### src/rtl/load_buffer.sv
// Load buffer: queues address-resolved loads in order, issues one aligned word read at a
// time, formats the returned data and broadcasts it to the CDB, honouring kill/resolve.
package load_buffer_pkg;
    localparam int XLEN  = 32;
    localparam int TAG_W = 5;

    typedef struct packed {
        logic              valid;
        logic              speculative;
        logic [XLEN-1:0]   address;
        logic [TAG_W-1:0]  rd_tag;
        logic [2:0]        mem_size;
        logic [XLEN-1:0]   NPC;
        logic [XLEN-1:0]   inst;
    } LB_PACKET;

    typedef struct packed {
        logic              valid;
        logic              speculative;
        logic [XLEN-1:0]   value;
        logic [TAG_W-1:0]  rob_tag;
        logic [XLEN-1:0]   NPC;
        logic [XLEN-1:0]   inst;
    } EX_WR_PACKET;

    typedef enum logic [1:0] {
        IDLE  = 2'd0,
        WAIT  = 2'd1,
        WB    = 2'd2,
        DRAIN = 2'd3
    } lb_state_e;
endpackage

module load_buffer
    import load_buffer_pkg::*;
#(
    parameter int LB_DEPTH = 4,
    parameter int LB_IDX   = $clog2(LB_DEPTH)
) (
    input  logic              clock,
    input  logic              reset,
    input  LB_PACKET          lb_packet_in,
    input  logic              kill,
    input  logic              resolve,
    output logic              mem_req_valid,
    output logic [XLEN-1:0]   mem_req_addr,
    input  logic              mem_req_ready,
    input  logic              mem_resp_valid,
    input  logic [XLEN-1:0]   mem_resp_data,
    output EX_WR_PACKET       lb_output,
    input  logic              cdb_grant,
    output logic              lb_full
);

    localparam int CW = LB_IDX + 1;

    LB_PACKET          slot_q [LB_DEPTH];
    LB_PACKET          slot_d [LB_DEPTH];
    logic [LB_IDX-1:0] head_q, head_d;
    logic [LB_IDX-1:0] tail_q, tail_d;
    logic [CW-1:0]     count_q, count_d;
    lb_state_e         state_q, state_d;
    logic [XLEN-1:0]   data_q, data_d;

    LB_PACKET          head_s;
    logic              head_kill_s;
    logic              push_s;
    logic              pop_s;

    // Extract and extend the selected byte/half/word from an aligned memory word.
    function automatic logic [XLEN-1:0] format_load(
        input logic [2:0]      size,
        input logic [1:0]      offset,
        input logic [XLEN-1:0] data
    );
        logic [XLEN-1:0] shifted;
        logic [7:0]      byte_v;
        logic [15:0]     half_v;
        shifted = data >> {offset, 3'b000};
        byte_v  = shifted[7:0];
        half_v  = offset[1] ? data[31:16] : data[15:0];
        case (size)
            3'b000:  format_load = {{24{byte_v[7]}}, byte_v};
            3'b001:  format_load = {{16{half_v[15]}}, half_v};
            3'b010:  format_load = data;
            3'b100:  format_load = {24'h000000, byte_v};
            3'b101:  format_load = {16'h0000, half_v};
            default: format_load = 32'hfacebeec;
        endcase
    endfunction

    assign head_s      = slot_q[head_q];
    assign head_kill_s = kill & head_s.speculative;
    assign lb_full     = (count_q == CW'(LB_DEPTH));
    assign push_s      = lb_packet_in.valid & ~lb_full;

    // Next-state logic for the queue, the issue/writeback FSM and the memory/CDB outputs.
    always_comb begin
        slot_d        = slot_q;
        head_d        = head_q;
        tail_d        = tail_q;
        count_d       = count_q;
        state_d       = state_q;
        data_d        = data_q;
        pop_s         = 1'b0;
        mem_req_valid = 1'b0;
        mem_req_addr  = {head_s.address[XLEN-1:2], 2'b00};
        lb_output     = '0;

        // Kill takes priority: when both are high the speculative bits survive so kill can act.
        for (int i = 0; i < LB_DEPTH; i++) begin
            slot_d[i].valid       = slot_q[i].valid & ~(kill & slot_q[i].speculative);
            slot_d[i].speculative = slot_q[i].speculative & ~(resolve & ~kill);
        end

        case (state_q)
            IDLE: begin
                if (count_q == '0) begin
                    state_d = IDLE;
                end else if (!head_s.valid) begin
                    pop_s   = 1'b1;
                    state_d = IDLE;
                end else if (!head_kill_s) begin
                    mem_req_valid = 1'b1;
                    state_d       = mem_req_ready ? WAIT : IDLE;
                end else begin
                    state_d = IDLE;
                end
            end
            WAIT: begin
                if (head_kill_s) begin
                    if (mem_resp_valid) begin
                        pop_s   = 1'b1;
                        state_d = IDLE;
                    end else begin
                        state_d = DRAIN;
                    end
                end else if (mem_resp_valid) begin
                    data_d  = format_load(head_s.mem_size, head_s.address[1:0], mem_resp_data);
                    state_d = WB;
                end else begin
                    state_d = WAIT;
                end
            end
            DRAIN: begin
                if (mem_resp_valid) begin
                    pop_s   = 1'b1;
                    state_d = IDLE;
                end else begin
                    state_d = DRAIN;
                end
            end
            WB: begin
                if (head_kill_s) begin
                    pop_s   = 1'b1;
                    state_d = IDLE;
                end else begin
                    lb_output.valid       = 1'b1;
                    lb_output.speculative = head_s.speculative & ~resolve;
                    lb_output.value       = data_q;
                    lb_output.rob_tag     = head_s.rd_tag;
                    lb_output.NPC         = head_s.NPC;
                    lb_output.inst        = head_s.inst;
                    if (cdb_grant) begin
                        pop_s   = 1'b1;
                        state_d = IDLE;
                    end else begin
                        state_d = WB;
                    end
                end
            end
            default: begin
                state_d = IDLE;
            end
        endcase

        if (push_s) begin
            slot_d[tail_q]             = lb_packet_in;
            slot_d[tail_q].valid       = 1'b1;
            slot_d[tail_q].speculative = lb_packet_in.speculative & ~resolve;
            tail_d                     = tail_q + LB_IDX'(1);
        end else begin
            tail_d = tail_q;
        end

        if (pop_s) begin
            head_d = head_q + LB_IDX'(1);
        end else begin
            head_d = head_q;
        end

        case ({push_s, pop_s})
            2'b10:   count_d = count_q + CW'(1);
            2'b01:   count_d = count_q - CW'(1);
            default: count_d = count_q;
        endcase
    end

    // State registers with synchronous active-low reset.
    always_ff @(posedge clock) begin
        if (!reset) begin
            for (int i = 0; i < LB_DEPTH; i++) begin
                slot_q[i] <= '0;
            end
            head_q  <= '0;
            tail_q  <= '0;
            count_q <= '0;
            state_q <= IDLE;
            data_q  <= '0;
        end else begin
            for (int i = 0; i < LB_DEPTH; i++) begin
                slot_q[i] <= slot_d[i];
            end
            head_q  <= head_d;
            tail_q  <= tail_d;
            count_q <= count_d;
            state_q <= state_d;
            data_q  <= data_d;
        end
    end

endmodule

### config.mk
export PLATFORM = ihp-sg13g2
export DESIGN_NAME = load_buffer
export DESIGN_NICKNAME = d
export VERILOG_FILES = /design/src/rtl/load_buffer.sv
export SDC_FILE = /design/constraint.sdc
export NUM_CORES = 1
export LEC_CHECK = 0
export BUFFER_PORTS_ARGS = -buffer_cell sg13g2_buf_2
export CAP_MARGIN = 20
export CORE_MARGIN = 22
export CORE_UTILIZATION = 25
export DETAILED_ROUTE_END_ITERATION = 16
export PLACE_DENSITY = 0.5
export SYNTH_ARGS = -nofsm -noshare
export SYNTH_HDL_FRONTEND = slang
export SYNTH_SLANG_ARGS = --single-unit
### constraint.sdc
create_clock -name clock -period 2.9 [get_ports clock]
set_input_delay 0.145 -clock clock [delete_from_list [all_inputs] [get_ports clock]]
set_output_delay 0.145 -clock clock [all_outputs]
set_load 0.1 [all_outputs]
### ihp-sg13g2_excerpts/config.mk
# Some lines of ihp-sg13g2/config.mk
# The design's config.mk overrides what is set with ?=.
export DONT_USE_CELLS += \
sg13g2_lgcp_1 \
sg13g2_sighold \
sg13g2_slgcp_1 \
sg13g2_dfrbp_2
export MIN_ROUTING_LAYER    ?= Metal2
export MAX_ROUTING_LAYER    ?= Metal5
### ihp-sg13g2_excerpts/tech.lef
# Some lines of ihp-sg13g2/lef/sg13g2_tech.lef
LAYER Metal2
  TYPE ROUTING ;
  DIRECTION VERTICAL ;
  PITCH 0.48 ;
  WIDTH 0.20 ;
END Metal2
LAYER Metal3
  TYPE ROUTING ;
  DIRECTION HORIZONTAL ;
  PITCH 0.42 ;
  WIDTH 0.20 ;
END Metal3
LAYER Metal4
  TYPE ROUTING ;
  DIRECTION VERTICAL ;
  PITCH 0.48 ;
  WIDTH 0.20 ;
END Metal4
LAYER Metal5
  TYPE ROUTING ;
  DIRECTION HORIZONTAL ;
  PITCH 0.42 ;
  WIDTH 0.20 ;
END Metal5
# Some lines of ihp-sg13g2/lef/sg13g2_stdcell.lef
SITE CoreSite
  CLASS CORE ;
  SIZE 0.48 BY 3.78 ;
END CoreSite
### ihp-sg13g2_excerpts/setRC.tcl
# Some lines of ihp-sg13g2/setRC.tcl
# kohm/um and pF/um, for estimates until the routed wires are extracted.
set_layer_rc -layer Metal2 -resistance 2.53519E-03 -capacitance 1.69121E-04
set_layer_rc -layer Metal3 -resistance 1.54329E-03 -capacitance 1.82832E-04
set_layer_rc -layer Metal4 -resistance 6.31424E-04 -capacitance 1.66454E-04
set_layer_rc -layer Metal5 -resistance 6.84051E-04 -capacitance 8.57431E-05
set_wire_rc -signal -resistance 2.07259E-03 -capacitance 1.73072E-04
set_wire_rc -clock -resistance 2.48603E-03 -capacitance 1.44812E-04
### ihp-sg13g2_excerpts/cells.lib
/* Excerpt of the cell library that the flow read, with its values unchanged. Cells: for some kinds
   of gate, the type with the most total area after synthesis of the first run. Some cells of the
   worst setup path after layout of the first run are included. Some of that path's arcs have their
   delay table, in full. Of an arc's conditions, only those that set its delay on the path are kept.
   Further tables are examples, with their first few index points only. Everything else is left out.
   */
/* ihp-sg13g2/lib/sg13g2_stdcell_typ_1p20V_25C.lib */
library (sg13g2_stdcell_typ_1p20V_25C) {
  delay_model : table_lookup;
  capacitive_load_unit (1,pf);
  leakage_power_unit : "1pW";
  time_unit : "1ns";
  voltage_unit : "1V";
  nom_temperature : 25;
  nom_voltage : 1.2;
  operating_conditions (sg13g2_stdcell_typ_1p20V_25C) {
    process : 1;
    temperature : 25;
    voltage : 1.2;
  }
  power_lut_template (POWER_7x7ds1) {
    variable_1 : input_transition_time;
    variable_2 : total_output_net_capacitance;
  }
  lu_table_template (TIMING_DELAY_7x7ds1) {
    variable_1 : input_net_transition;
    variable_2 : total_output_net_capacitance;
  }
  power_lut_template (passive_POWER_7x1ds1) {
    variable_1 : input_transition_time;
  }
  cell (sg13g2_a21oi_1) {
    area : 9.072;
    cell_leakage_power : 114.477;
    pin (Y) {
      direction : "output";
      function : "!((A1*A2)+B1)";
      max_capacitance : 0.3;
    }
    pin (A1) {
      direction : "input";
      capacitance : 0.00301392;
    }
    pin (A2) {
      direction : "input";
      capacitance : 0.00304949;
    }
    pin (B1) {
      direction : "input";
      capacitance : 0.00287829;
    }
  }
  cell (sg13g2_and2_1) {
    area : 9.072;
    cell_leakage_power : 137.61;
    pin (X) {
      direction : "output";
      function : "(A*B)";
      max_capacitance : 0.3;
    }
    pin (A) {
      direction : "input";
      capacitance : 0.00254256;
    }
    pin (B) {
      direction : "input";
      capacitance : 0.00253612;
    }
  }
  cell (sg13g2_buf_16) {
    area : 45.36;
    pin (X) {
      direction : "output";
      function : "A";
      max_capacitance : 4.8;
      timing () {
        related_pin : "A";
        timing_sense : positive_unate;
        timing_type : combinational;
        cell_fall (TIMING_DELAY_7x7ds1) {
          index_1 ("0.0186, 0.0966, 0.174, 0.3294, 0.6408, 1.263, 2.5074");
          index_2 ("0.001, 0.3744, 0.624, 1.0368, 1.728, 2.88, 4.8");
          values ( \
            "0.0631229, 0.12956, 0.165312, 0.223308, 0.320019, 0.480939, 0.749005", \
            "0.100157, 0.167888, 0.203552, 0.261638, 0.358405, 0.519348, 0.78702", \
            "0.124746, 0.194519, 0.230303, 0.288416, 0.385101, 0.546034, 0.813954", \
            "0.160312, 0.234926, 0.270804, 0.328902, 0.425571, 0.586231, 0.854067", \
            "0.208986, 0.292811, 0.329244, 0.386726, 0.482565, 0.643289, 0.910704", \
            "0.26891, 0.367907, 0.406347, 0.464199, 0.560185, 0.719694, 0.985989", \
            "0.346639, 0.465055, 0.50836, 0.569306, 0.66554, 0.826143, 1.0922" \
          );
        }
      }
    }
    pin (A) {
      direction : "input";
      capacitance : 0.0170499;
    }
  }
  cell (sg13g2_dfrbpq_1) {
    area : 48.9888;
    cell_leakage_power : 510.516;
    pin (Q) {
      direction : "output";
      function : "IQ";
      max_capacitance : 0.3;
      timing () {
        related_pin : "CLK";
        timing_sense : non_unate;
        timing_type : rising_edge;
        cell_rise (TIMING_DELAY_7x7ds1) {
          index_1 ("0.0186, 0.0966, 0.174, 0.3294, 0.6408, 1.263, 2.5074");
          index_2 ("0.001, 0.0234, 0.039, 0.0648, 0.108, 0.18, 0.3");
          values ( \
            "0.156312, 0.221556, 0.264872, 0.336742, 0.456284, 0.655461, 0.98727", \
            "0.193883, 0.259702, 0.303134, 0.374646, 0.494267, 0.693571, 1.02603", \
            "0.219552, 0.28525, 0.328671, 0.400172, 0.519756, 0.718981, 1.05283", \
            "0.258003, 0.323679, 0.367198, 0.438686, 0.558207, 0.75734, 1.0894", \
            "0.313349, 0.378983, 0.422406, 0.494019, 0.613563, 0.812697, 1.14462", \
            "0.389671, 0.455303, 0.498808, 0.570266, 0.689911, 0.889149, 1.22102", \
            "0.492522, 0.55849, 0.601935, 0.673454, 0.793027, 0.992345, 1.32417" \
          );
        }
      }
    }
    pin (CLK) {
      direction : "input";
      capacitance : 0.00276968;
      internal_power () {
        rise_power (passive_POWER_7x1ds1) {
          index_1 ("0.0186, 0.0966");
          values ( \
            "0.0110468, 0.0106605" \
          );
        }
      }
    }
    pin (D) {
      direction : "input";
      capacitance : 0.00141962;
    }
    pin (RESET_B) {
      direction : "input";
      capacitance : 0.00508666;
    }
    ff (IQ,IQN) {
      clear : "RESET_B'";
      clocked_on : "CLK";
      next_state : "D";
    }
  }
  cell (sg13g2_mux2_1) {
    area : 18.144;
    cell_leakage_power : 246.339;
    pin (X) {
      direction : "output";
      function : "(!S*A0)+(S*A1)";
      max_capacitance : 0.3;
      internal_power () {
        related_pin : "S";
        rise_power (POWER_7x7ds1) {
          index_1 ("0.0186, 0.0966");
          index_2 ("0.001, 0.0234, 0.039");
          values ( \
            "0.00907677, 0.00945737, 0.00948487", \
            "0.00898543, 0.00934673, 0.00940513" \
          );
        }
      }
    }
    pin (A0) {
      direction : "input";
      capacitance : 0.00278055;
    }
    pin (A1) {
      direction : "input";
      capacitance : 0.00288461;
    }
    pin (S) {
      direction : "input";
      capacitance : 0.00505031;
    }
  }
  cell (sg13g2_mux4_1) {
    area : 38.1024;
    pin (X) {
      direction : "output";
      function : "(A0*(!S0*!S1))+(A1*(S0*!S1))+(A2*(!S0*S1))+(A3*(S0*S1))";
      max_capacitance : 0.3;
      timing () {
        related_pin : "S0";
        timing_sense : negative_unate;
        timing_type : combinational;
        when : "(A2 * !A3 * S1)";
        cell_fall (TIMING_DELAY_7x7ds1) {
          index_1 ("0.0186, 0.0966, 0.174, 0.3294, 0.6408, 1.263, 2.5074");
          index_2 ("0.001, 0.0234, 0.039, 0.0648, 0.108, 0.18, 0.3");
          values ( \
            "0.194835, 0.275779, 0.316005, 0.376246, 0.473544, 0.633285, 0.898353", \
            "0.234428, 0.315231, 0.355565, 0.416041, 0.513167, 0.672991, 0.938279", \
            "0.259685, 0.3404, 0.380296, 0.440952, 0.538142, 0.697789, 0.963171", \
            "0.296848, 0.377372, 0.417106, 0.477745, 0.574825, 0.734406, 0.999884", \
            "0.352369, 0.433161, 0.472763, 0.533236, 0.630368, 0.789764, 1.05485", \
            "0.432988, 0.514317, 0.554269, 0.61458, 0.711835, 0.871289, 1.13639", \
            "0.545097, 0.628162, 0.66899, 0.729649, 0.827378, 0.987331, 1.25271" \
          );
        }
      }
    }
    pin (A0) {
      direction : "input";
      capacitance : 0.0027824;
    }
    pin (A1) {
      direction : "input";
      capacitance : 0.00275974;
    }
    pin (A2) {
      direction : "input";
      capacitance : 0.00278105;
    }
    pin (A3) {
      direction : "input";
      capacitance : 0.00284281;
    }
    pin (S0) {
      direction : "input";
      capacitance : 0.00824878;
    }
    pin (S1) {
      direction : "input";
      capacitance : 0.00501805;
    }
  }
}
# Cells and area after synthesis of the first run, for the excerpt's cell types
# synth_cells_by_type
cell_type,n,area_um2
dfrbpq_1,465,22779.8
mux2_1,324,5878.7
mux4_1,105,4000.8
and2_1,414,3755.8
a21oi_1,139,1261.0
buf_16,1,45.4
types not in the excerpt (31),593,5856.6
all cells,2041,43578.0

# Worst setup path after layout of the first run, arc by arc
# With extracted wires. A load is pins plus wire; the timer also models wire resistance, so a delay can differ from the table's value at that load.
# layout_launch
path_type,flip-flop to output port
launch_clk_at_ns,0.3389
# layout_arcs
cell_type,arc,edge_in_out,input_wire_delay_ns,input_transition_ns,fanout,output_load_pF,cell_delay_ns
dfrbpq_1,CLK to Q,rise to rise,0.0000,0.0278,8,0.0475,0.2926
buf_2,A to X,rise to rise,0.0007,0.1969,8,0.0984,0.2657
buf_4,A to X,rise to rise,0.0058,0.2058,8,0.0959,0.2311
buf_2,A to X,rise to rise,0.0037,0.1094,8,0.0909,0.2292
buf_1,A to X,rise to rise,0.0028,0.1906,8,0.0939,0.3694
mux4_1,S0 to X,rise to fall,0.0025,0.3847,1,0.0109,0.3422
and2_1,B to X,fall to fall,0.0002,0.0676,1,0.0185,0.1286
buf_16,A to X,fall to fall,0.0002,0.0670,1,0.1033,0.1037
# layout_path_end
arrival_time_ns,2.3189
required_time_ns,2.7550
setup_slack_ns,0.4361

==> results of run 1 <==
what timing repair did:
| item | in CTS | in global routing |
|---|---|---|
| setup buffers | 0 | 3 |
| gates resized for setup | 0 | 1 |
| hold buffers | 138 | 0 |
| setup endpoints to repair | 0 | 23 |
| endpoints found under the hold margin | 231 | 0 |
per-stage QoR:
| step | total power [uW] | hold WS [ps] | utilization (%) | setup WS, ps |
|---|---|---|---|---|
| after floorplan | 12400 | 247 | - | 924 |
| after global placement | 13000 | 290 | 30.6 | 667 |
| after detailed placement | 13000 | 296 | 30.6 | 631 |
| after CTS | 19400 | 24.3 | 34.0 | 156 |
| after global routing | 19900 | 28.9 | 34.0 | 105 |
| final | 19200 | 124 | 34.0 | 436 |
logic make-up (layout without fill, tap and decap cells):
logic type             count (synthesis)  after routing
flip-flops                           465            465
XOR/XNOR                               4              4
multiplexers                         430            430
AO/OA/AOI/OAI                        209            209
buffers and inverters                199            765
AND/OR/NAND/NOR                      732            732
other                                  2            467
state kept, by name, indices dropped and copies added, names as in the netlist:
name,cells
slot_q,424
data_q,32
count_q,3
head_q,2
state_q,2
tail_q,2
worst min-delay path: stages:
cell,delay (ps)
buf_2,80
o21ai_1,70
a21oi_1,80
nor2_1,30
path summary, 6_finish.rpt:
kind                                                to  slack [ps]  cells after the start
worst max-delay path                     lb_output[24]         440                      7
worst min-delay path             state_q[1]$_SDFF_PN0_         120                      4
worst max register to register  data_q[1]$_SDFFE_PN0P_         590                     10
worst min register to register  slot_q[105]$_SDFF_PN0_         300                      2
report_power, final:
| group | switching, uW | internal, uW |
|---|---|---|
| sequential | 175 | 9310 |
| combinational | 1630 | 1900 |
| clock | 2100 | 4110 |
cell usage in the layout, fill, tap and decap left out, types with 2 or more instances in the layout:
| cell | count |
|---|---|
| nand3_1 | 13 |
| nand2b_1 | 109 |
| a21oi_2 | 8 |
| tielo | 2 |
| mux2_1 | 324 |
| nor2_2 | 5 |
| nand3b_1 | 3 |
| a22oi_1 | 7 |
| nor2b_1 | 7 |
| buf_2 | 188 |
| xnor2_1 | 4 |
| dlygate4sd3_1 | 138 |
| or2_1 | 4 |
| a221oi_1 | 16 |
| or3_1 | 2 |
| buf_1 | 224 |
| buf_8 | 4 |
| mux4_1 | 105 |
| nand4_1 | 3 |
| dfrbpq_1 | 465 |
| a21oi_1 | 139 |
| buf_16 | 189 |
| buf_4 | 6 |
| inv_1 | 15 |
| nor3_1 | 6 |
| and3_2 | 3 |
| nand2_1 | 139 |
| o21ai_1 | 34 |
| and2_1 | 414 |
| tiehi | 465 |
| nor2_1 | 20 |
| a21o_1 | 5 |
metal layers:
| metal | wire length, um | vias up | part of all wire, % |
|---|---|---|---|
| Metal5 | 29 | - | 0.030 |
| Metal4 | 395 | 2 | 0.41 |
| Metal3 | 44900 | 97 | 47 |
| Metal2 | 50400 | 7436 | 53 |
| Metal1 | - | 9099 | - |
area by class of cell:
type / instances / share of cell area [%]
Sequential cell: 465 / 38.6
Multi-Input combinational cell: 1375 / 31.2
Timing Repair Buffer: 667 / 18.0
Clock buffer: 82 / 6.30
Tie cell: 467 / 5.74
Inverter: 15 / 0.148
Clock inverter: 1 / 0.00922
==> results.md, run 1 <==
- Post-synthesis compound-gate area fraction: 4.72%
- Worst slew pin tran: between 400 and 500 ps
- P per Cell Area: between 300 and 400 nW/um^2
- Most common cell in the synthesized netlist: dfrbpq_1
- Clk buf depth: 3
- Pin count of the biggest net entering global routing: 17
- Die Width: ~460 um
- Flops & latches, synth: ~470
- CP Cell Sequence: buf_2 > buf_4 > buf_2 > buf_1 > mux4_1 > and2_1 > buf_16
- Placed Area: 53000 um^2
- Crit-path max cell delay: between 300 and 400 ps
- Sequential area share after synthesis: between 50% and 60%
- Final estimated routing congestion in global placement: 0.522
- Most frequent cells after synthesis: 465 x dfrbpq_1, 414 x and2_1, 324 x mux2_1
- CP Capture Type: output pin
- Critical path class: reg2out
- Clock sinks: roughly 470
- Synth cell types: 37
- Layout Cell Area excl Fill: 59000 um^2
- Crit path arrival time: ~2300 ps
- Vias per cell: about 5.4
- Nets: ~3200
- Post-Layout Cell Count: approximately 3000
- Worst Path Max Fanout: 8
- First-pass GRT wire length: 143000 um
- Height of the die: approximately 460 um
- Top area cells in the synthesized netlist: dfrbpq_1 52%, mux2_1 13%, mux4_1 9.2%
- Leakage power total: 7.63 uW
- Min Tclk post-route: between 2000 and 2500 ps
- Largest family of logic cells by synthesized area: multiplexers
- N_diodes: 0
- XOR/XNOR Fraction of Synth Area: 0.133%
- Std-Cell Rows: between 100 and 150
- Area share of the largest cell type after synthesis: 52.3%
- Overflow after GRT: 0
- RSZ-0062 raised after global routing: no
- Violated checks: max-fanout violations
- Wire per inst: around 31 um
- Synth Area per Inst: 21.4 um^2
- Initial Utilization: between 20 and 30%
- Final wirelength: 95700 um
- Max_slew headroom: 80.3%
- Buf/Inv on CP: 5
- Synth-to-Final Area Change: 35.5%
- Cell family with the largest share of critical-path delay: buffers and inverters
- Mapped Cells: 2041
- I/O pin count: between 200 and 300
- Synth Flop Type: dfrbpq_1
- FF+latch area: between 20000 and 25000 um^2
- Register clock-pin slew on the reported worst setup and hold paths: approximately 30 ps
- Max-cap violations: 0
- Area of the die: roughly 210000 um^2
- Drt first pass iters: 4
- Worst-Skew Late Latency: roughly 340 ps
- Cell mode on critical path: buf_2
- Metal4 Use GR: 0%
- Max Clk Rate: slightly above 400 MHz
- Final Slew Violations: 0
- Post-DP HPWL: roughly 74000 um
- Total track usage: 5.82%
- Skew final: between 20 and 25 ps
- Final period utilization: around 85%
- Mux cell area share after synthesis: between 20% and 30%
- TAP cells: 0
- Layer with the highest usage: Metal2
- CP startpoint kind: flop
- GR Util Metal2: a little over an eighth
- CTS tree: done
- Core region area: 173000 um^2
- Post-synth top area cell: dfrbpq_1
- Port Buffers: about 280
- Simple-Gate Fraction of Synth Area: 14.7%
- Root buffer cell: buf_16
- RR Startpoint: head_q[1]$_SDFFE_PN0P_
- Via Count: approximately 17000
- CTS HTree Levels: 4
- Layout cell share with drive strength beyond 1: a little over an eighth
- Worst EP required: 2760 ps
- Layout fillers: 10900
- TritonCTS Buffers: 76
- Inst Count DP: around 2800
- Warnings, synthesis: 1
- Slowest-stage cell, CP: buf_1
- Max-fanout violation count: 1
- Worst vdd rail ir drop: between 6 and 7 mV
- HP Start: mem_resp_valid
- Vias in the first global route: roughly 18000
- Initial detailed-routing violation count: roughly 560
- Detail Route Antenna Nets: 0
- Multi-input combinational cell area: 18400 um^2
- Setup TNS: 0 ps
- Class of the worst hold path: in2reg
- Fin. Hold Viols: 0
- Mapped cell area: around 44000 um^2
- Initial antenna violation count: 0
- Metal3 global-route usage: 10.0%
- Run status: complete, but fails checks
- Worst setup path start: head_q[1]$_SDFFE_PN0P_
- Final setup fails: 0
- DRC Markers: 0
Power figures use the tool's default switching activity.
==> inputs of run 2 (changes only) <==
PLACE_DENSITY = 0.51   (was 0.5)
clock period = 2.14 ns   (was 2.9 ns; I/O delays follow)
==> run 2 against run 1 <==
- critical endpoint is now data_q[3]$_SDFFE_PN0P_
- global-route usage about the same
- total power rose by 37%
- design area increased by 1.8%
- critical path depth is 2 higher
- cell count rose by 0.62%
- count of clock-buffer cells in the layout unchanged
- largest power group unchanged
- the run still ends with max-fanout violations unresolved
- largest cell class unchanged
- die area did not move
- sequential power rose by 36%
- hold slack improved by 150 ps
- non-clock buffer count is 19 higher
==> results.md, run 2 (synthesis gave the netlist of run 1 again) <==
- Worst Path Max Fanout: 8 (unchanged)
- Tot Pwr: 26400 uW (+37%)
- Max FFs per register: 424 (unchanged)
- Class of the worst hold path: in2reg
- Port Buffers: 279 (unchanged)
- Top reg by flops: slot_q
- TritonCTS Buffers: 76 (unchanged)
- Post-DP HPWL: 74400 um (+0.32%)
- RR Startpoint: head_q[0]$_SDFFE_PN0P_
- RSZ-0062 raised after global routing: no
- Min Tclk post-route: a little under 2000 ps
- Worst vdd rail ir drop: 10.0 mV (+48%)
- Initial antenna violation count: 2 (+2)
- Max-fanout violation count: 1 (unchanged)
- Leakage power total: 7.60 uW (-0.34%)
- Die Width: 462 um (unchanged)
- Worst EP required: 2380 ps (-380 ps)
- Via Count: 16800 (+0.79%)
- Initial detailed-routing violation count: 674 (+21%)
- Overflow after GRT: 0 (unchanged)
- CP Cell Sequence: mux2_1 > a22oi_1 > buf_1 > and3_2 > buf_1 > buf_2 > o21ai_1 > a21oi_1 > dlygate4sd3_1
- Clock sinks: 465 (unchanged)
- Commonest non-fill, non-tap cell in the layout: tiehi
- Final setup fails: 0 (unchanged)
- CTS tree: done
- TAP cells: 0 (unchanged)
- Pin count of the biggest net entering global routing: 17 (unchanged)
- Violated checks: max-fanout violations
- HP Start: cdb_grant
- Height of the die: 462 um (unchanged)
- Fin. Hold Viols: 0 (unchanged)
- Max Clk Rate: around 500 MHz
- DRC Markers: 0 (unchanged)
- Register clock-pin slew on the reported worst setup and hold paths: 30 ps (about the same)
- CTS HTree Levels: 4 (unchanged)
- Worst R2R Setup Slack: 160 ps (-430 ps)
- Vias in the first global route: 18600 (+0.73%)
- Area of the die: 213000 um^2 (unchanged)
- Max-cap violations: 0 (unchanged)
- Worst-Skew Late Latency: 360 ps (+20 ps)
- Biggest regs: slot_q: 424 flops, data_q: 32 flops, count_q: 3 flops
- Run status: complete, but fails checks
- Wire length on Metal2: 51200 um (+1.7%)
- I/O pin count: 282 (unchanged)
- Metal3 WL: 44400 um (-1.2%)
- N_diodes: 0 (unchanged)
- First-pass GRT wire length: 144000 um (+0.91%)
- Setup TNS: 0 ps (unchanged)
- Most frequent cells in the layout: 465 x tiehi, 463 x dfrbpq_1, 413 x and2_1
- Multi-input combinational cell area: 18400 um^2 (about the same)
- Detail Route Antenna Nets: 0 (unchanged)
- Crit path arrival time: 2230 ps (-90 ps)
- Layout fillers: 10800 (-0.97%)
- Vias per cell: 5.42 (+0.17%)
- Synth-to-Final Area Change: 37.9%
- Slowest-stage cell, CP: dlygate4sd3_1
- Initial Utilization: 25.1% (unchanged)
- Final estimated routing congestion in global placement: 0.522 (about the same)
- P per Cell Area: 439 nW/um^2 (+35%)
- Worst setup path start: head_q[0]$_SDFFE_PN0P_
- Final wirelength: 96500 um (+0.80%)
- Final period utilization: 92.7%
- Final Slew Violations: 0 (unchanged)
- Critical path class: reg2reg
- FF+latch area: 22800 um^2 (about the same)
- DR top layer: Metal5
- Total track usage: 5.86% (+0.039 points)
- Core region area: 173000 um^2 (unchanged)
- Max_slew headroom: 85.0% (+4.7 points)
- Std-Cell Rows: 110 (unchanged)
- WL Metal4: 888 um (+120%)
- CP Capture Type: flop
- Crit-path max cell delay: 380 ps (about the same)
- Skew final: 47.4 ps (+23.1 ps)
- Drt first pass iters: 4 (unchanged)
- Wire per inst: 31.2 um (+0.18%)
- Cell mode on critical path: buf_1
- Worst slew pin tran: 375 ps (-118 ps)
- CP startpoint kind: flop
- Clk buf depth: 3 (unchanged)
- Root buffer cell: buf_16
- Layout cell share with drive strength beyond 1: 14.6% (+1.4 points)
- Nets: 3231 (+0.59%)
[run 2: changes by cell type in the layout (fill, tap and decap cells not counted), moves of 2 or more]
| cell | before | now |
|---|---|---|
| buf_1 | 224 | 194 |
| buf_16 | 189 | 205 |
| buf_4 | 6 | 18 |
| dlygate4sd3_1 | 138 | 147 |
| buf_8 | 4 | 12 |
| buf_2 | 188 | 192 |
| dfrbpq_1 | 465 | 463 |
| dfrbpq_2 | 0 | 2 |
| nor3_1 | 6 | 4 |
| nor3_2 | 0 | 2 |
[run 2: cell type report]
cell class / count / area share (%)
clock inverter: 1 / 0.00906
timing repair buffer: 686 / 19.4
clock buffer: 82 / 6.19
multi-input combinational: 1375 / 30.7
sequential: 465 / 37.9
inverter: 15 / 0.145
tie: 467 / 5.64
[run 2: metal layers]
metal / global-route usage (%) / up-vias
Metal5: 0 / -
Metal4: 0.0214 / 2
Metal1: - / 9130
Metal3: 9.90 / 127
Metal2: 13.9 / 7507
[run 2: critical path, delay by kind of cell (launching register included)]
kind,cells,cell delay (ps)
buffers and inverters,4,930
AO/OA/AOI/OAI,3,300
AND/OR/NAND/NOR,1,230
flip-flops,1,220
multiplexers,1,190
[run 2: report_power, final]
part / switching [uW] / internal, uW / total, uW
Sequential: 237 / 12600 / 12900
Clock: 2860 / 5570 / 8430
Combinational: 2270 / 2820 / 5100
[run 2: what timing repair did]
action | CTS | global route
hold buffers | 139 | 8
hold endpoints to repair | 423 | 11
pin swaps | 0 | 1
resized for setup | 2 | 47
setup buffers | 0 | 4
endpoints found under the setup margin | 33 | 120
[run 2: path summary, 6_finish.rpt]
kind,end,depth (start not counted)
setup / recovery,data_q[3]$_SDFFE_PN0P_,9
hold reg to reg,slot_q[324]$_SDFFE_PN0P_,2
setup reg to reg,data_q[3]$_SDFFE_PN0P_,9
hold / removal,count_q[1]$_SDFFE_PN0P_,5
[run 2: through the flow]
step | setup slack, ps | instance area (um^2) | instances | util, % | hold WS, ps
after floorplan | 202 | 47000 | 2506 | - | 209
after global placement | 326 | 53700 | 2857 | 31.0 | 290
after global routing | 5.51 | 60100 | 3091 | 34.7 | 24.4
after CTS | 44.1 | 59700 | 3079 | 34.4 | 34.5
final | 156 | 60100 | 3091 | 34.7 | 275
after detailed placement | 300 | 53700 | 2857 | 31.0 | 293
==> inputs of run 3 (changes only) <==
CORE_ASPECT_RATIO = 0.8   (was not set)
RECOVER_POWER = 100   (was not set)
==> run 3 against run 2 <==
- the flow still finishes with violations (max-fanout violations)
- non-clock buffer count rose by 6
- largest cell class unchanged
- hold slack got worse by 160 ps
- total power fell by 1.1%
- first-iteration DRC count fell by 18%
- utilization fell by 0.30 points
- critical endpoint is now data_q[1]$_SDFFE_PN0P_
- design area fell by 1.2%
- combinational power fell by 5.3%
- cell count rose by 0.19%
- register-to-register slack got worse by 60 ps
==> results.md, run 3 (synthesis gave the netlist of run 1 again) <==
- Crit-path max cell delay: 390 ps (about the same)
- I/O pin count: 282 (unchanged)
- Worst reg2reg endpoint: data_q[1]$_SDFFE_PN0P_
- Slowest-stage cell, CP: dlygate4sd3_1
- Final estimated routing congestion in global placement: 0.485 (-7.1%)
- Commonest non-fill, non-tap cell in the layout: tiehi
- Tot Pwr: 26100 uW (-1.1%)
- Most frequent cells in the layout: 465 x tiehi, 464 x dfrbpq_1, 409 x and2_1
- Pin count of the biggest net entering global routing: 17 (unchanged)
- Class of the worst hold path: in2reg
- Min Tclk post-route: 2040 ps (+59.3 ps)
- Initial antenna violation count: 2 (unchanged)
- Area of the die: 213000 um^2 (+0.11%)
- Violated checks: max-fanout violations
- Overflow after GRT: 0 (unchanged)
- Max-cap violations: 0 (unchanged)
- RR Startpoint: head_q[0]$_SDFFE_PN0P_
- P per Cell Area: 440 nW/um^2 (+0.15%)
- Vias in the first global route: 18800 (+1.4%)
- Std-Cell Rows: 98 (-11%)
- Drt first pass iters: 4 (unchanged)
- DRC Markers: 0 (unchanged)
- Leakage power total: 7.57 uW (-0.37%)
- N_diodes: 0 (unchanged)
- Core region area: 173000 um^2 (-0.35%)
- Clk buf depth: 3 (unchanged)
- Layout cell share with drive strength beyond 1: 14.5% (-0.16 points)
- Max_slew headroom: 80.2% (-4.8 points)
- Final Util: 34.4% (-0.30 points)
- R2R depth: 9 (unchanged)
- Final period utilization: 95.5% (+2.8 points)
- Crit path arrival time: 2250 ps (+20 ps)
- CP Cell Sequence: buf_1 > buf_2 > mux4_1 > buf_1 > buf_1 > mux2_1 > a221oi_1 > a21oi_1 > dlygate4sd3_1
- Critical path class: reg2reg
- Root buffer cell: buf_16
- Cell mode on critical path: buf_1
- Post-DP HPWL: 72600 um (-2.4%)
- CP startpoint kind: flop
- Vias per cell: 5.36 (-1.2%)
- Final Slew Violations: 0 (unchanged)
- Worst vdd rail ir drop: 9.10 mV (-9.0%)
- Register clock-pin slew on the reported worst setup and hold paths: 20 ps (about the same)
- Worst slew pin tran: 497 ps (+121 ps)
- Die Width: 511 um (+11%)
- Synth-to-Final Area Change: 36.2%
- Wire per inst: 30.5 um (-2.3%)
- Total track usage: 5.75% (-0.11 points)
- Detail Route Antenna Nets: 0 (unchanged)
- Initial detailed-routing violation count: 550 (-18%)
- Max FFs per register: 424 (unchanged)
- Hold depth: 5 (unchanged)
- Pre-CTS setup slack: 245 ps (-55.8 ps)
- Via Count: 16600 (-1.0%)
- CTS HTree Levels: 4 (unchanged)
- CP Capture Type: flop
- Initial Utilization: 25.2% (+0.088 points)
- Final wirelength: 94500 um (-2.1%)
- Height of the die: 417 um (-9.6%)
- Hold EP: tail_q[0]$_SDFFE_PN0P_
- Final worst slack: 96.5 ps (-59.3 ps)
- First-pass GRT wire length: 142000 um (-1.6%)
- Top reg by flops: slot_q
- Max-fanout violation count: 1 (unchanged)
- Layout fillers: 10900 (+0.65%)
- HP Start: lb_packet_in[105]
- CTS tree: done
- Clock sinks: 465 (unchanged)
- TritonCTS Buffers: 76 (unchanged)
- Fin. Hold Viols: 0 (unchanged)
- Worst-Skew Late Latency: 340 ps (-20 ps)
- Max Clk Rate: 489 MHz (-2.9%)
- Biggest regs: slot_q: 424 flops, data_q: 32 flops, count_q: 3 flops
- TAP cells: 0 (unchanged)
- Final setup fails: 0 (unchanged)
- Worst Path Max Fanout: 8 (unchanged)
- Port Buffers: 279 (unchanged)
- Worst R2R Setup Slack: 100 ps (-60 ps)
- Skew final: 14.0 ps (-33.4 ps)
- Run status: complete, but fails checks
- Worst EP required: 2350 ps (-30 ps)
- Nets: 3237 (+0.19%)
run 3: cell count changes in the layout (fill, tap and decap cells not counted), moves of 4 or more:
cell | previous run | this run
buf_16 | 205 | 186
buf_2 | 192 | 211
buf_1 | 194 | 207
and2_1 | 413 | 409
and2_2 | 1 | 5
dlygate4sd3_1 | 147 | 143
run 3: per-layer routing:
| metal | part of all wire, % | wire length [um] | GRT usage [%] |
|---|---|---|---|
| Metal4 | 0.37 | 350 | 0.00784 |
| Metal3 | 49 | 46500 | 10.5 |
| Metal2 | 50 | 47600 | 12.6 |
| Metal5 | 0.022 | 21 | 0 |
run 3: timing repair:
action                                  CTS  global route
setup buffers                             1            10
endpoints found under the setup margin   85            89
hold buffers                            143             0
gates resized for setup                  10            25
hold endpoints to repair                440             0
pin swaps                                 1             3
run 3: worst max-delay path by stage:
stage	start	to	slack, ps	cells past startpoint
after floorplan	head_q[0]$_SDFFE_PN0P_	lb_output[101]	200	7
after global placement	count_q[0]$_SDFFE_PN0P_	slot_q[361]$_SDFFE_PN0P_	320	10
after detailed placement	head_q[0]$_SDFFE_PN0P_	lb_output[37]	240	9
after CTS	head_q[1]$_SDFFE_PN0P_	lb_output[64]	8	6
after global routing	head_q[0]$_SDFFE_PN0P_	lb_output[7]	-8	9
final	head_q[0]$_SDFFE_PN0P_	data_q[1]$_SDFFE_PN0P_	100	9
run 3: final cells by class:
type	count	area [um^2]	share of cell area (%)
clock buffer	82	3720	6.26
clock inverter	1	5.44	0.00917
tie	467	3390	5.71
inverter	15	87.1	0.147
multi-input combinational	1375	18400	31.0
sequential	465	22800	38.4
timing repair buffer	692	11000	18.5
run 3: through the flow:
| step | hold slack, ps | TNS [ps] | instances | area (um^2) |
|---|---|---|---|---|
| 3_5_place_dp | 292 | 0 | 2860 | 53200 |
| 6_report | 117 | 0 | 3097 | 59400 |
| 4_1_cts | 39.2 | 0 | 3087 | 59200 |
| 5_1_grt | 58.0 | -12.5 | 3097 | 59400 |
| 3_3_place_gp | 285 | 0 | 2860 | 53200 |
| 2_1_floorplan | 209 | 0 | 2506 | 47000 |
run 3: worst max-delay path, delay by kind of cell, from the launching register on:
family          cells  cell delay, ps
compound gates      2             260
buf+inv             5            1010
flops               1             240
mux                 2             410
run 3: report_power, final:
group | internal (uW) | switching [uW]
clock | 5570 | 2850
combinational | 2600 | 2230
sequential | 12600 | 238
total | 20800 | 5310
